===== src/rtl/mips_avalon_pkg.sv =====
// mips_avalon_pkg
//   Shared types and widths for the Avalon-MM arbiter slice.
//   arb_state_t : arbiter FSM state (IDLE, WRITE, READ)
//   AVM_ADDR_W  : Avalon address width
//   AVM_DATA_W  : Avalon data width
//   AVM_BE_W    : Avalon byte-enable width
package mips_avalon_pkg;

    localparam int AVM_ADDR_W = 32;
    localparam int AVM_DATA_W = 32;
    localparam int AVM_BE_W   = 4;

    typedef enum logic [1:0] {
        IDLE  = 2'd0,
        WRITE = 2'd1,
        READ  = 2'd2
    } arb_state_t;

endpackage


===== src/rtl/mips_avalon_arbiter.sv =====
// mips_avalon_arbiter
//   Single Avalon-MM master shared by the cache write-buffer drain port and
//   the cache read-miss port. One transfer at a time: IDLE picks a request and
//   latches it into the avm_* registers, WRITE/READ hold the bus until the
//   slave drops avm_waitrequest, then the FSM returns to IDLE.
//
//   Optional feature macro: MIPS_ARB_READ_PRIORITY_EN
//     undefined : write-first policy; a read is granted only when the write
//                 buffer is empty, so reads never pass buffered writes.
//     defined   : read-first policy with a 3-bit saturating burst counter;
//                 after READ_BURST_MAX consecutive reads a pending write wins.
//
//   Ports
//     clk, rst          clock (rising edge), asynchronous active-high reset
//     wb_addr/writedata/byteenable/write/empty   write-buffer head
//     wb_waitrequest    low for one cycle = head consumed (buffer pops)
//     rd_addr, rd_read  read-miss request, held until rd_waitrequest low
//     rd_waitrequest    low for one cycle = read accepted by the bus
//     rd_readdata       registered read data
//     rd_readvalid      one-cycle pulse, rd_readdata valid
//     avm_*             Avalon-MM master interface
//
//   Handshake: a request (wb_write or rd_read) is a valid that must stay
//   asserted with stable payload until its waitrequest is sampled low at a
//   rising edge; that edge is the only transfer point. On the bus side the
//   avm_* outputs are held stable while avm_waitrequest is high, and the
//   transfer completes on the edge where avm_waitrequest is low.
module mips_avalon_arbiter
    import mips_avalon_pkg::*;
#(
    parameter int READ_BURST_MAX = 4
) (
    input  logic                  clk,
    input  logic                  rst,
    input  logic [AVM_ADDR_W-1:0] wb_addr,
    input  logic [AVM_DATA_W-1:0] wb_writedata,
    input  logic [AVM_BE_W-1:0]   wb_byteenable,
    input  logic                  wb_write,
    input  logic                  wb_empty,
    output logic                  wb_waitrequest,
    input  logic [AVM_ADDR_W-1:0] rd_addr,
    input  logic                  rd_read,
    output logic                  rd_waitrequest,
    output logic [AVM_DATA_W-1:0] rd_readdata,
    output logic                  rd_readvalid,
    output logic [AVM_ADDR_W-1:0] avm_address,
    output logic                  avm_read,
    output logic                  avm_write,
    output logic [AVM_DATA_W-1:0] avm_writedata,
    output logic [AVM_BE_W-1:0]   avm_byteenable,
    input  logic                  avm_waitrequest,
    input  logic [AVM_DATA_W-1:0] avm_readdata
);

    // The burst counter is 3 bits wide, so the limit must fit in it.
    if (READ_BURST_MAX < 1 || READ_BURST_MAX > 7) begin : g_param_check
        $error("READ_BURST_MAX must be in 1..7");
    end

    // Current FSM state, visible by name for debug and checkers.
    arb_state_t state;
    arb_state_t state_d;
    logic       grant_wr;
    logic       grant_rd;

`ifdef MIPS_ARB_READ_PRIORITY_EN
    logic [2:0] burst_cnt;
    logic       burst_at_max;

    assign burst_at_max = (burst_cnt >= 3'(READ_BURST_MAX));

    // Consecutive granted reads; any granted write starts a new burst.
    always_ff @(posedge clk or posedge rst) begin
        if (rst) begin
            burst_cnt <= 3'd0;
        end else if (grant_wr) begin
            burst_cnt <= 3'd0;
        end else if (grant_rd && burst_cnt != 3'd7) begin
            burst_cnt <= burst_cnt + 3'd1;
        end
    end
`endif

    // Next-state and grant decode.
    always_comb begin
        state_d  = state;
        grant_wr = 1'b0;
        grant_rd = 1'b0;
        case (state)
            IDLE: begin
`ifdef MIPS_ARB_READ_PRIORITY_EN
                if (rd_read && !(burst_at_max && wb_write)) begin
                    grant_rd = 1'b1;
                end else if (wb_write) begin
                    grant_wr = 1'b1;
                end
`else
                // A read waits for the buffer to drain: no read may pass a
                // buffered write to the same line.
                if (wb_write) begin
                    grant_wr = 1'b1;
                end else if (rd_read && wb_empty) begin
                    grant_rd = 1'b1;
                end
`endif
                if (grant_wr) begin
                    state_d = WRITE;
                end else if (grant_rd) begin
                    state_d = READ;
                end
            end
            WRITE: if (!avm_waitrequest) state_d = IDLE;
            READ:  if (!avm_waitrequest) state_d = IDLE;
            default: state_d = IDLE;
        endcase
    end

    // Acceptance is combinational so the requester sees it on the same edge
    // the slave takes the transfer.
    assign wb_waitrequest = !((state == WRITE) && !avm_waitrequest);
    assign rd_waitrequest = !((state == READ)  && !avm_waitrequest);

    always_ff @(posedge clk or posedge rst) begin
        if (rst) begin
            state          <= IDLE;
            avm_address    <= '0;
            avm_writedata  <= '0;
            avm_byteenable <= '0;
            avm_read       <= 1'b0;
            avm_write      <= 1'b0;
            rd_readdata    <= '0;
            rd_readvalid   <= 1'b0;
        end else begin
            state        <= state_d;
            rd_readvalid <= 1'b0;
            if (grant_wr) begin
                avm_address    <= wb_addr;
                avm_writedata  <= wb_writedata;
                avm_byteenable <= wb_byteenable;
                avm_write      <= 1'b1;
            end else if (grant_rd) begin
                avm_address    <= rd_addr;
                avm_byteenable <= '1;
                avm_read       <= 1'b1;
            end
            if (state == WRITE && !avm_waitrequest) begin
                avm_write <= 1'b0;
            end
            if (state == READ && !avm_waitrequest) begin
                avm_read     <= 1'b0;
                rd_readdata  <= avm_readdata;
                rd_readvalid <= 1'b1;
            end
        end
    end

    // A read request may only be withdrawn on the edge that accepts it.
    a_rd_read_held: assert property (@(posedge clk) disable iff (rst)
        (rd_read && rd_waitrequest) |=> rd_read);

endmodule


===== config.mk =====
export PLATFORM = ihp-sg13g2
export DESIGN_NAME = mips_avalon_arbiter
export DESIGN_NICKNAME = d
export VERILOG_FILES = /design/src/rtl/mips_avalon_pkg.sv /design/src/rtl/mips_avalon_arbiter.sv
export SDC_FILE = /design/constraint.sdc
export NUM_CORES = 1
export LEC_CHECK = 0
export BUFFER_PORTS_ARGS = -buffer_cell sg13g2_buf_2
export CAP_MARGIN = 25
export CORE_MARGIN = 20
export CORE_UTILIZATION = 47
export CTS_CLUSTER_DIAMETER = 50
export CTS_CLUSTER_SIZE = 4
export DETAILED_ROUTE_END_ITERATION = 8
export GPL_ROUTABILITY_DRIVEN = 0
export PLACE_DENSITY = 0.82
export SLEW_MARGIN = 10
export SYNTH_ARGS = -nofsm -noshare
export SYNTH_HDL_FRONTEND = slang
export SYNTH_SLANG_ARGS = --single-unit

===== constraint.sdc =====
create_clock -name clk -period 3 [get_ports clk]
set_input_delay 0.3 -clock clk [delete_from_list [all_inputs] [get_ports clk]]
set_output_delay 0.3 -clock clk [all_outputs]
set_load 0.005 [all_outputs]

# Word-level counts from Yosys, hierarchy flattened
# Cells that the tools add are included.
[word_totals]
out_inout_bits = 105
word_cells = 47
regBits = 105
[op_classes]
n_eq_ne = 5
n_mux = 21
reduce_logical = 13
[ops]
columns = ["operator", "count"]
rows = [
  ["$mux 32", 2],
  ["$mux 1", 13],
  ["$mux 4", 2],
  ["$mux 2", 3],
  ["$reduce_bool 2->1", 3],
  ["$pmux 2 s2", 1],
  ["$reduce_and 2->1", 2],
  ["$logic_and 1x1->1", 3],
  ["$logic_not 1->1", 3],
  ["$ne 3x3->1 const B", 1],
  ["$eq 2x1->1 const B", 1],
  ["$eq 2x2->1 const B", 1],
  ["$logic_not 2->1", 1],
  ["$ne 2x1->1 const B", 1],
  ["$ne 2x2->1 const B", 1],
  ["$reduce_or 2->1", 1],
]

# Depth between registers and ports, before layout
# Gate-level depths: netlist (run 1).
[logic_depth]
ltp_word = 8
depth_mapped = 5

# Worst setup path before layout (run 1)
# No wires, ideal clock.
[synth_timing]
kind = "input-to-reg"
from = "input wb_write"
to = "register avm_address[10]"
n_path_buf = 2
path_slack_ps = 2100
setup_ps = 138
path_stages = 5
arrival_time_ps = 762
path_cell_list = "inv_1 nor2_2 buf_8 buf_2 a221oi_1"
[synth_between]
elab_chain_len = 4
[synth_rtl]
columns = ["item", "line", "source"]
rows = [
  ["start: declaration", "mips_avalon_arbiter.sv:38", "input logic wb_write,"],
  ["$mux 1", "mips_avalon_arbiter.sv:100", "if (wb_write) begin"],
  ["$mux 1 (2 in series)", "mips_avalon_arbiter.sv:89", "case (state)"],
  ["$mux 32 / $reduce_bool 2->1 (equally long branches)", "--", ""],
  ["end signal: assignment", "mips_avalon_arbiter.sv:137", "avm_address <= wb_addr;"],
  ["end signal: assignment", "mips_avalon_arbiter.sv:142", "avm_address <= rd_addr;"],
  ["end: declaration", "mips_avalon_arbiter.sv:46", "output logic [AVM_ADDR_W-1:0] avm_address,"],
]
# Parallel ways exist; a longest one is shown, timed or not. The select of a mux whose other input is x is not followed.
# A chain may end at the register's enable or synchronous reset.

# Final worst setup path (run 1)
[layout_timing]
from = "register state[0]"
to = "register avm_writedata[27]"
[layout_between]
elab_chain_len = 2
[layout_rtl]
columns = ["item", "line", "source"]
rows = [
  ["start: declaration", "mips_avalon_arbiter.sv:61", "arb_state_t state;"],
  ["start signal: assignment", "mips_avalon_arbiter.sv:134", "state <= state_d;"],
  ["$logic_not 2->1", "mips_avalon_arbiter.sv:89", ""],
  ["$mux 1", "mips_avalon_arbiter.sv:89", ""],
  ["end signal: assignment", "mips_avalon_arbiter.sv:138", "avm_writedata <= wb_writedata;"],
  ["end: declaration", "mips_avalon_arbiter.sv:49", "output logic [AVM_DATA_W-1:0] avm_writedata,"],
]
# No other way between the ends.

==> results of run 1 <==
==> flip-flops by register name, indices dropped and copies added (netlist names) <==
register and cells:
avm_write 1, state 2, rd_readdata 32, rd_readvalid 1
avm_byteenable 4, avm_read 1, avm_address 32, avm_writedata 32
==> cells by family after synthesis <==
group	synth area share
AO/OA/AOI/OAI	0.06750
buffers and inverters	0.08403
flip-flops	0.6421
multiplexers	0.1472
AND/OR/NAND/NOR	0.05912
==> cells in the final DEF, fill, tap and decap left out, types with 4 or more instances in the layout <==
cell type,n
sg13g2_dfrbpq_1,105
sg13g2_o21ai_1,4
sg13g2_a221oi_1,32
sg13g2_buf_2,242
sg13g2_buf_1,46
sg13g2_nand3_1,9
sg13g2_mux2_1,65
sg13g2_inv_1,75
sg13g2_buf_8,16
sg13g2_nor3_1,32
==> worst max-delay path, delay by kind of cell (launching register included) <==
| kind | cells | cell delay (ns) |
|---|---|---|
| buf+inv | 3 | 0.67 |
| flops | 1 | 0.24 |
| mux | 1 | 0.21 |
| simple gates | 2 | 0.22 |
==> how the worst max path moves through the flow <==
stage	to	slack, ns	startpoint
floorplan	avm_address[0]	0.69	rst
global placement	avm_writedata[29]	1.45	wb_write
detailed placement	avm_writedata[27]	1.36	wb_write
CTS	avm_writedata[30]	1.52	state[0]
global route	avm_writedata[3]	1.42	state[0]
finish	avm_writedata[27]	1.54	state[0]
==> routing by layer <==
| layer | track usage | up-vias |
|---|---|---|
| Metal5 | 0 | - |
| Metal4 | 0.0003160 | 0 |
| Metal3 | 0.1467 | 60 |
| Metal2 | 0.2276 | 1667 |
| Metal1 | - | 1873 |
==> power by group through the flow <==
stage               Clock [mW]  Sequential [mW]  Combinational [mW]
floorplan                    0             2.71               0.384
global placement             0             2.71               0.915
detailed placement           0             2.73               0.944
CTS                      0.757             2.71               0.949
global route             0.809             2.74                1.02
finish                   0.739             2.71               0.937
==> cell type report <==
| type | instances | area, um^2 | share of cell area |
|---|---|---|---|
| repair buffers | 288 | 2529 | 0.2367 |
| clock inverters | 7 | 38.10 | 0.003566 |
| clock buffers | 17 | 391.9 | 0.03668 |
| inverters | 70 | 388.3 | 0.03634 |
| flip-flops and latches | 105 | 5144 | 0.4814 |
| multi-input cells | 156 | 2194 | 0.2053 |
==> results.md, run 1 <==
Outcome:
- The run finished, with violations left.
- The checks that failed: max-fanout violations.

Die:
- The count of standard-cell rows is 33.
- The core region area is between 0.015 and 0.02 mm^2.
- The number of top-level pins is ~240.
- From bottom edge to top edge, the die measures 170.6 um.
- The tap cell count is 0.
- The die covers between 0.02 and 0.03 mm^2.
- The starting density of the core is 0.4937.
- From left edge to right edge, the die measures roughly 170 um.

Clock network:
- The number of gates resized after cts is 0.
- The count of buffers added by post-CTS timing repair for setup is 0.
- The H-tree was split into 4 levels.
- The buffer depth of the longest clock path is 2.
- The post-cts hold buffer count is 0.
- After clock tree synthesis, the clock-pin slew on the worst setup and hold paths is 0.04 ns.
- The clock latency of the later-clocked register in the worst-skew pair is between 0.3 and 0.4 ns.
- The number of buffers added by the clock tree synthesis step is 17.
- The number of clock sinks is between 100 and 150.
- TritonCTS built the clock tree.
- In this run the clock root is driven by a sg13g2_buf_4.

Timing:
- Subtracting the final worst setup slack from the clock period gives between 1 and 1.5 ns.
- The worst slew margin relative to its limit is 0.9034.
- The count of final max-slew check failures is 0.
- The number of failing setup endpoints in the final timing report is 0.
- The maximum clock frequency is roughly 680 MHz.
- The actual transition at the worst max-transition pin is 0.2423 ns.
- The fraction of the cycle the final worst path needs is 0.4878.
- The worst-case clock skew is between 0.007 and 0.008 ns.
- Setup repair after global routing left no endpoint under its margin.
- The number of failing hold endpoints at the final stage was 0.
- The smallest hold slack is roughly 0.14 ns.
- Setup slack on the critical path of the routed design comes to approximately 1.5 ns.
- The max-fanout violation count was 1.
- Adding up every negative setup slack in the final design gives 0 ns.

Layout:
- Of the cells placed in the final design, the portion with a size suffix greater than 1 is 0.4106.
- Measured on the finished design, the core utilization comes to 0.6585.
- The filler-free cell count of the finished design is between 600 and 700.
- The filler cell count is 762.
- The final design instance area without fill is 0.01069 mm^2.
- The number of diodes is 0.
- The net count reported at finish is a little under 800.
- The area overhead of the layout relative to synthesis is 33.39%.

Routing:
- The number of antenna-violating nets in the routed design is 0.
- The detailed-route wire length is approximately 20000 um.
- The average wire per cell in the routed design is roughly 31 um.
- Dividing the detail-routed via count by the number of cells gives roughly 5.6.
- The uppermost metal layer occupied by signal nets is Metal4.
- For this run, the detailed router's first-pass iteration total came to 4.
- The Metal3 layer wire length in the routed design is ~9000 um.
- After detailed routing, the number of remaining DRC violations is 0.
- The detailed router finished its first iteration with 160 violations.
- The detailed-route via count is 3600.
- The Metal2 wire length is 10830 um.
- After detailed routing, the Metal4 layer carries ~240 um of wire.

Logic synthesis:
- Of the post-synthesis cell area, the dominant cell type holds 0.6421.
- The cell type with the largest total area after synthesis is sg13g2_dfrbpq_1.
- Synthesis inferred 105 register bits.
- The number of different library cells used by synthesis comes to 22.
- The total standard cell area after synthesis is roughly 0.008 mm^2.
- Each instance of the synthesized netlist takes up on average 22.69 um^2.
- Counting instances in the post-synthesis netlist gives the leading cell types as 105 x sg13g2_dfrbpq_1, 68 x sg13g2_inv_1, 65 x sg13g2_mux2_1.
- The warning count from the yosys run is 1.
- Among all flip-flop cells after synthesis, the most frequent one is sg13g2_dfrbpq_1.
- After synthesis, the cell types taking the most area are sg13g2_dfrbpq_1 64%, sg13g2_mux2_1 15%, sg13g2_a221oi_1 5.8%, sg13g2_inv_1 4.6%, sg13g2_nor3_1 3.6%.
- The library cell with the highest instance count after synthesis is sg13g2_dfrbpq_1.
- The gate count of the mapped netlist is between 300 and 400.
- The synthesized netlist net count is just under 500.
- The share of the yosys chip area belonging to registers is 0.6421.

Placed design:
- Once detailed placement completed, the half-perimeter wirelength came to 17070 um.
- Before CTS, the worst setup slack after placement is ~1.4 ns.
- Including well taps, the total number of placed cells is a little over 600.
- The number of buffer cells added on primary ports is around 240.
- After detailed placement, the total cell area comes to a little over 0.01 mm^2.

Critical path:
- The data arrival at the endpoint of the critical path is 1.68 ns.
- Counting cells, the worst reg-to-reg path comes to 6.
- In this design, the stage delay of the slowest critical-path cell is 0.26 ns.
- The endpoint of the worst-slack reg-to-reg timing path is avm_writedata[27].
- Along the worst path, the maximum fanout reaches 8.
- Traced cell by cell, the critical path runs through or2_1 -> nor2_2 -> buf_1 -> buf_1 -> buf_1 -> mux2_1.
- The reg-to-reg startpoint is state[0].
- By startpoint and endpoint, the worst setup path is classified as register to register.
- At the worst endpoint, the required time is between 3 and 4 ns.
- The cell occurring most often along the worst timing path is sg13g2_buf_1.
- The slack of the worst reg-to-reg path is ~1.5 ns.
- The slowest cell on the critical path is sg13g2_buf_1.
- The worst setup path is captured at a register.
- The worst setup path is launched from a register.

Worst hold path:
- The start point of the worst min-delay path is avm_waitrequest.
- In this run the worst hold path is classified as input port to register.
- Counting instances, the worst hold path has a depth of 2.
- The capture endpoint of the worst hold path is rd_readvalid.

Pwr:
- The leakage power total is 426.8 nW.
- In this run the power spent charging and discharging nets is 0.8925 mW.
- The combinational fraction of design power is 0.214.
- The part of the power in the clock network is 0.169.
- The cell area power density is 410.0 mW/mm^2.
- Cell internal power was estimated by the tool at around 3.5 mW.
- The worst voltage drop across the vdd grid is around 4400 uV.
- Of the total power, the share spent switching nets is 0.2037.
- Of the total power, registers draw 0.617.
- Summing internal, switching and leakage power gives roughly 4.4 mW.

Global routing:
- The total overflow left after global routing is 0.
- The global routing usage summed across all routing layers is 0.09135.
- The via count of the first global-routing pass is around 3900.
- The first global-routing pass estimated 28950 um of wire.
- The number of antenna violations at the first check in global routing is 0.
- The maximum number of pins on one net before global-route repair is 17.

Job:
- The number of violations of the max-capacitance limit is 0.
(Power assumes the default switching activity.)
==> run 2, diff against run 1 <==
==> constraint.sdc (replaced) <==
create_clock -name clk -period 1.4 [get_ports clk]
set_input_delay 0.14 -clock clk [delete_from_list [all_inputs] [get_ports clk]]
set_output_delay 0.14 -clock clk [all_outputs]
set_load 0.005 [all_outputs]
==> run 2 against run 1 <==
Compared with the run above:
- the flow still finishes with violations (max-fanout violations)
- routed wire length is 23% higher
- total power is 120% higher
- setup slack worse by 1.4 ns
- critical path depth is 1 lower
- global-route usage is 2.0 points higher
- via count is 21% higher
- critical path type unchanged
==> results.md, run 2 (synthesized netlist as in run 1, its figures left out) <==
Global routing:
- The global routing usage on Metal2 is 0.3185 (+0.09084).
- The global-route track usage on Metal3 was 0.1455 (-0.001210).
- The maximum number of pins on one net before global-route repair is 17 (unchanged).
- The global-route wire length before repair is 34840 um (+20%).
- The layer flagged by global routing as most heavily used is Metal2.
- The overall overflow remaining after global route is 0 (unchanged).
- The via count of the first global-routing pass came to 4357 (+13%).
- The Metal4 track demand over resource in global routing is 0.003949 (+0.003633).
- The global routing usage summed across all routing layers is 0.1116 (+0.02023).
- The number of antenna violations at the first check in global routing is 0 (unchanged).

Die:
- The overall die area was 0.02909 mm^2 (unchanged).
- The starting density of the core is 0.4937 (unchanged).
- The number of top-level pins was 243 (unchanged).
- The die height came to 170.6 um (unchanged).
- The die outline width is 170.6 um (unchanged).
- The count of standard-cell rows is 33 (unchanged).
- The tap cell count was 0 (unchanged).
- The core region area is 0.01623 mm^2 (unchanged).

Routing:
- The Metal3 layer wire length in the routed design is 9468 um (+5.3%).
- The detailed-route via count is 4351 (+21%).
- The Metal4 layer wire length in the routed design came to 1161 um (+380%).
- The average via count per standard cell came to 5.680 (+1.5%).
- The number of antenna-violating nets in the routed design is 0 (unchanged).
- The number of DRC markers in iteration 0 is 336 (+110%).
- The average wire per cell in the routed design is 32.25 um (+3.3%).
- The Metal2 wire length is 14080 um (+30%).
- The remaining design rule violation count came to 0 (unchanged).
- The detailed-route wire length is 24710 um (+23%).
- The length of the first detailed-routing pass in iterations is 4 (unchanged).

Pwr:
- The cell area power density came to 764.8 mW/mm^2 (+87%).
- The leakage power total is 357.8 nW (-16%).
- The worst voltage drop across the vdd grid was 5692 uV (+29%).

Critical path:
- Walking the worst path, the cells encountered are or2_1 -> buf_1 -> nor3_1 -> a221oi_1 -> dlygate4sd3_1.
- The count of buffering cells on the critical path with inverters included is 2 (-1).
- The maximum fanout along the worst path came to 7 (-1).
- Grouping stages by cell kind, the critical path spends the most delay in buffers and inverters.
- The required arrival time at the worst endpoint was 1.62 ns (-1.59 ns).
- STA classifies the critical path endpoint as a register.
- The critical path in this run is classified as register to register.
- The biggest cell delay along the critical path is 0.40 ns (+0.14 ns).
- On the critical path, the stage with the largest delay is an instance of sg13g2_dlygate4sd3_1.
- The data arrival at the endpoint of the critical path is 1.51 ns (-0.17 ns).
- STA classifies the critical path startpoint as a register.

Layout:
- The filler cell count was 562 (-26%).
- The top cell types in the final layout, fill and taps aside, are 252 x sg13g2_buf_2, 122 x sg13g2_dlygate4sd3_1, 105 x sg13g2_dfrbpq_1.
- The final design instance area without fill is 0.01274 mm^2 (+19%).
- The number of diodes is 0 (unchanged).
- The net count reported at finish is 899 (+16%).
- In the final layout, the registers with the most flip-flops are avm_address: 32 flops, avm_writedata: 32 flops, rd_readdata: 32 flops.
- Relative to the synthesized area, the layout overhead comes to 59.00%.
- The share of final-layout standard cells stronger than drive strength 1 is 0.3616 (-0.04896).
- The commonest non-fill, non-tap cell in the layout is sg13g2_buf_2.

Clock network:
- The number of clock sinks is 105 (unchanged).
- The clock-pin slew on the worst setup and hold paths came to 0.04 ns (about the same).
- The buffer depth of the longest clock path is 2 (unchanged).
- The clock latency of the later-clocked register in the worst-skew pair came to 0.34 ns (about the same).
- The cell sitting at the root of the clock tree is a sg13g2_buf_4.
- The total number of H-tree levels came to 4 (unchanged).
- The number of gates resized after cts is 0 (unchanged).
- The TritonCTS clock tree is done.
- The count of buffers added by post-CTS timing repair for setup was 0 (unchanged).
- The number of buffers added by the clock tree synthesis step is 17 (unchanged).
- The post-cts hold buffer count is 117 (+117).

Placed design:
- The half-perimeter wire length of the detailed placement result is 17160 um (+0.53%).
- The area after detailed placement is 0.01031 mm^2 (+0.58%).
- The number of buffer cells added on primary ports is 242 (unchanged).

Worst hold path:
- In this run the worst hold path is classified as input port to register.

Timing:
- The maximum clock frequency is 773.0 MHz (+13%).
- The clock period minus worst slack is 1.294 ns (-0.1698 ns).
- Setup repair after global routing left no endpoint under its margin.
- The fraction of the cycle the final worst path needs is 0.9240 (+0.4362).
- The actual transition at the worst max-transition pin came to 0.2573 ns (+0.01494 ns).
- The max-fanout violation count was 1 (unchanged).
- The setup TNS is 0 ns (unchanged).
- The worst slew margin relative to its limit came to 0.8974 (-0.005958).
- The count of final max-slew check failures is 0 (unchanged).
- The number of failing hold endpoints at the final stage was 0 (unchanged).
- The worst-case clock skew came to 0.003797 ns (-0.003258 ns).
- The number of failing setup endpoints in the final timing report is 0 (unchanged).

Outcome:
- The flow ran to the end, but the final reports show violations.
- The final reports fail on max-fanout violations.

Job:
- The number of violations of the max-capacitance limit is 0 (unchanged).
-- run 2: changes by cell type in the layout (fill, tap and decap cells not counted) --
| cell | previous run | this run |
|---|---|---|
| sg13g2_buf_1 | 46 | 35 |
| sg13g2_dlygate4sd3_1 | 0 | 122 |
| sg13g2_inv_1 | 75 | 74 |
| sg13g2_buf_8 | 16 | 18 |
| sg13g2_buf_2 | 242 | 252 |
| sg13g2_inv_2 | 1 | 2 |
-- run 2: area by class of cell --
class / instances / area, um^2 / share of cell area
Clock buffer: 17 / 391.9 / 0.03077
Clock inverter: 7 / 38.10 / 0.002991
Inverter: 70 / 390.1 / 0.03063
Multi-Input combinational cell: 156 / 2194 / 0.1722
Sequential cell: 105 / 5144 / 0.4038
Timing Repair Buffer: 411 / 4580 / 0.3595
-- run 2: metal layers --
| metal | part of all wire | up-vias |
|---|---|---|
| Metal5 | 0 | - |
| Metal4 | 0.047 | 0 |
| Metal3 | 0.38 | 160 |
| Metal2 | 0.57 | 2067 |
| Metal1 | - | 2124 |
-- run 2: through the flow --
| stage | instances | utilization | hold WS (ns) | worst slack (ns) | total power [mW] |
|---|---|---|---|---|---|
| floorplan | 353 | - | 0.2128 | 0.1333 | 6.615 |
| global placement | 620 | 0.6357 | 0.2834 | 0.2430 | 7.787 |
| detailed placement | 620 | 0.6357 | 0.2905 | 0.1586 | 7.870 |
| CTS | 761 | 0.7799 | 0.0004224 | 0.1060 | 9.677 |
| global route | 766 | 0.7850 | 0.005103 | 0.03366 | 10.12 |
| finish | 766 | 0.7850 | 0.007397 | 0.1064 | 9.741 |
-- run 2: worst paths after layout --
kind,from,end,slack [ns],cells after the start
setup / recovery,state[0],avm_address[28],0.11,5
hold / removal,rd_addr[30],avm_address[30],0.007,3
setup reg to reg,state[0],avm_address[28],0.11,5
hold reg to reg,avm_read,avm_read,0.30,2
max in group asynchronous,rst,rd_readdata[25],0.80,4
min in group asynchronous,rst,avm_writedata[17],0.08,2
-- run 2: report_power, final --
part / total, mW / internal [mW] / switching (mW)
clock: 1.61 / 0.878 / 0.730
sequential: 5.84 / 5.43 / 0.408
combinational: 2.29 / 1.37 / 0.921
total: 9.74 / 7.68 / 2.06
-- run 2: worst register-to-register path, stage by stage (launching register included) --
cell,delay (ns)
sg13g2_dfrbpq_1,0.24
sg13g2_or2_1,0.20
sg13g2_buf_1,0.15
sg13g2_nor3_1,0.12
sg13g2_a221oi_1,0.06
sg13g2_dlygate4sd3_1,0.40
==> run 3, diff against run 2 <==
--- a/config.mk
+++ b/config.mk
@@ -14,6 +14,7 @@
 export DETAILED_ROUTE_END_ITERATION = 8
 export GPL_ROUTABILITY_DRIVEN = 0
 export PLACE_DENSITY = 0.82
+export RECOVER_POWER = 50
 export SLEW_MARGIN = 10
 export SYNTH_ARGS = -nofsm -noshare
 export SYNTH_HDL_FRONTEND = slang
==> run 3 against run 2 <==
Compared with the run above:
- the flow still finishes with violations (max-fanout violations)
- via count fell by 1.1%
- cell area is 0.88% lower
- sequential share of layout area up 0.36 points
- flip-flop and latch count unchanged
- global-route usage is the same
- setup slack gained 0.0013 ns
- sequential power about the same
- core utilization down 0.69 points
- highest routed layer unchanged
==> results.md, run 3 (synthesized netlist as in run 1, its figures left out) <==
Outcome:
- The run finished, with violations left.
- The checks that failed: max-fanout violations.

Clock network:
- The buffer depth of the longest clock path is 2 (unchanged).
- The clock latency of the later-clocked register in the worst-skew pair is 0.34 ns (about the same).
- The clock-pin slew on the worst setup and hold paths is 0.04 ns (about the same).
- The count of buffers added by post-CTS timing repair for setup was 0 (unchanged).
- The number of gates resized after cts is 0 (unchanged).
- The TritonCTS clock tree is done.
- The total number of H-tree levels is 4 (unchanged).
- The number of buffers added by the clock tree synthesis step is 17 (unchanged).
- CTS placed an instance of sg13g2_buf_4 at the clock tree root.
- The number of clock sinks came to 105 (unchanged).

Timing:
- The fraction of the cycle the final worst path needs is 0.9231 (-0.0009579).
- The count of final max-slew check failures is 0 (unchanged).
- The max-fanout violation count is 1 (unchanged).
- The worst-case clock skew is 0.002855 ns (-0.0009417 ns).
- The actual transition at the worst max-transition pin is 0.2683 ns (+0.01100 ns).
- Setup repair after global routing left no endpoint under its margin.
- The setup TNS is 0 ns (unchanged).
- The number of failing hold endpoints at the final stage is 0 (unchanged).
- The clock period minus worst slack is 1.292 ns (-0.001341 ns).
- The worst slew margin relative to its limit is 0.8930 (-0.004388).
- The maximum clock frequency was 773.8 MHz (+0.10%).
- The number of failing setup endpoints in the final timing report is 0 (unchanged).

Global routing:
- The via count of the first global-routing pass is 4357 (unchanged).
- The global routing usage summed across all routing layers is 0.1116 (unchanged).
- The most crowded layer after global routing is Metal2.
- The maximum number of pins on one net before global-route repair was 17 (unchanged).
- The global-route track usage on Metal3 is 0.1455 (unchanged).
- The Metal4 track demand over resource in global routing is 0.003949 (unchanged).
- The number of antenna violations at the first check in global routing is 0 (unchanged).
- The global-route wire length before repair is 34840 um (unchanged).
- The global routing usage on Metal2 came to 0.3185 (unchanged).
- The overall overflow remaining after global route is 0 (unchanged).

Routing:
- The length of the first detailed-routing pass in iterations is 4 (unchanged).
- The remaining design rule violation count came to 0 (unchanged).
- The detailed-route wire length came to 24580 um (-0.51%).
- The Metal2 wire length is 14180 um (+0.70%).
- The average wire per cell in the routed design is 32.09 um (-0.51%).
- The number of DRC markers in iteration 0 is 348 (+3.6%).
- The Metal4 layer wire length in the routed design is 1026 um (-12%).
- The average via count per standard cell is 5.620 (-1.1%).
- The detailed-route via count came to 4305 (-1.1%).
- The number of antenna-violating nets in the routed design is 0 (unchanged).
- The Metal3 layer wire length in the routed design came to 9378 um (-0.95%).

Die:
- The starting density of the core is 0.4937 (unchanged).
- The core region area was 0.01623 mm^2 (unchanged).
- The die outline width is 170.6 um (unchanged).
- The count of standard-cell rows is 33 (unchanged).
- The die height is 170.6 um (unchanged).
- The number of top-level pins came to 243 (unchanged).
- The tap cell count came to 0 (unchanged).
- The overall die area is 0.02909 mm^2 (unchanged).

Layout:
- The largest registers in the layout are avm_address: 32 flops, avm_writedata: 32 flops, rd_readdata: 32 flops.
- In the layout the commonest cells are 200 x sg13g2_buf_2, 122 x sg13g2_dlygate4sd3_1, 105 x sg13g2_dfrbpq_1.
- The number of diodes is 0 (unchanged).
- The net count reported at finish is 899 (unchanged).
- The final design instance area without fill is 0.01262 mm^2 (-0.88%).
- The share of final-layout standard cells stronger than drive strength 1 came to 0.2911 (-0.07050).
- The library cell used most frequently in the layout, excluding fill and tap cells, is sg13g2_buf_2.
- The area growth from synthesis to layout is 57.60%.

Pwr:
- The cell area power density came to 762.6 mW/mm^2 (-0.28%).
- The worst voltage drop across the vdd grid is 9402 uV (+65%).
- The leakage power total is 355.6 nW (-0.64%).

Critical path:
- The endpoint of the worst-slack reg-to-reg timing path is avm_address[28].
- The worst setup path is captured at a register.
- The maximum fanout along the worst path is 7 (unchanged).
- The data arrival at the endpoint of the critical path came to 1.51 ns (about the same).
- The required arrival time at the worst endpoint is 1.62 ns (about the same).
- The worst setup path is of the register to register kind.
- The slack of the worst reg-to-reg path is 0.11 ns (about the same).
- The worst setup path is launched from a register.
- The reg-to-reg startpoint is state[0].
- The cell depth of the worst flop-to-flop path was 5 (unchanged).

Placed design:
- The area after detailed placement came to 0.01031 mm^2 (unchanged).
- The number of buffer cells added on primary ports is 242 (unchanged).
- The half-perimeter wire length of the detailed placement result came to 17160 um (unchanged).

Worst hold path:
- The worst hold path depth came to 3 (unchanged).
- The capture endpoint of the worst hold path is avm_address[30].
- The path category of the worst min-delay check is input port to register.
- The start point of the worst min-delay path is rd_addr[30].

Job:
- The number of violations of the max-capacitance limit is 0 (unchanged).
==> run 3: worst max path at each step <==
stage	from	endpoint	slack, ns
after floorplan	rst	avm_address[0]	0.13
after global placement	state[0]	avm_address[14]	0.24
after detailed placement	state[0]	avm_address[12]	0.16
after CTS	state[0]	avm_address[28]	0.11
after global routing	state[0]	avm_address[28]	0.03
final	state[0]	avm_address[28]	0.11
==> run 3: area by class of cell <==
type | count | area [um^2]
inverter | 70 | 388.3
clock inverter | 7 | 38.10
multi-input combinational | 156 | 2194
timing repair buffer | 411 | 4469
fill | 600 | 3602
clock buffer | 17 | 391.9
sequential | 105 | 5144
==> run 3: repair_timing <==
action                                  4_1_cts  5_1_grt
endpoints found under the hold margin        98        5
hold buffers                                117        5
endpoints found under the setup margin        0        0
==> run 3: through the flow <==
step | hold WS, ns | util | power [mW] | setup slack, ns | std cells
2_1_floorplan | 0.2128 | - | 6.615 | 0.1333 | 353
3_3_place_gp | 0.2834 | 0.6357 | 7.787 | 0.2430 | 620
3_5_place_dp | 0.2905 | 0.6357 | 7.870 | 0.1586 | 620
4_1_cts | 0.0004224 | 0.7799 | 9.677 | 0.1060 | 761
5_1_grt | 0.005103 | 0.7780 | 10.02 | 0.03366 | 766
6_report | 0.007434 | 0.7780 | 9.628 | 0.1077 | 766
==> run 3: where the power goes <==
group | internal (mW) | switching [mW]
sequential | 5.43 | 0.400
combinational | 1.27 | 0.913
clock | 0.878 | 0.731
total | 7.58 | 2.04
==> run 3: metal layers <==
layer | vias up | part of all wire
Metal1 | 2122 | -
Metal2 | 2041 | 0.58
Metal3 | 142 | 0.38
Metal4 | 0 | 0.042
Metal5 | - | 0
==> run 3: critical path, cell delays in order (launching register included) <==
cell	delay [ns]
sg13g2_dfrbpq_1	0.24
sg13g2_or2_1	0.20
sg13g2_buf_1	0.16
sg13g2_nor3_1	0.12
sg13g2_a221oi_1	0.06
sg13g2_dlygate4sd3_1	0.40
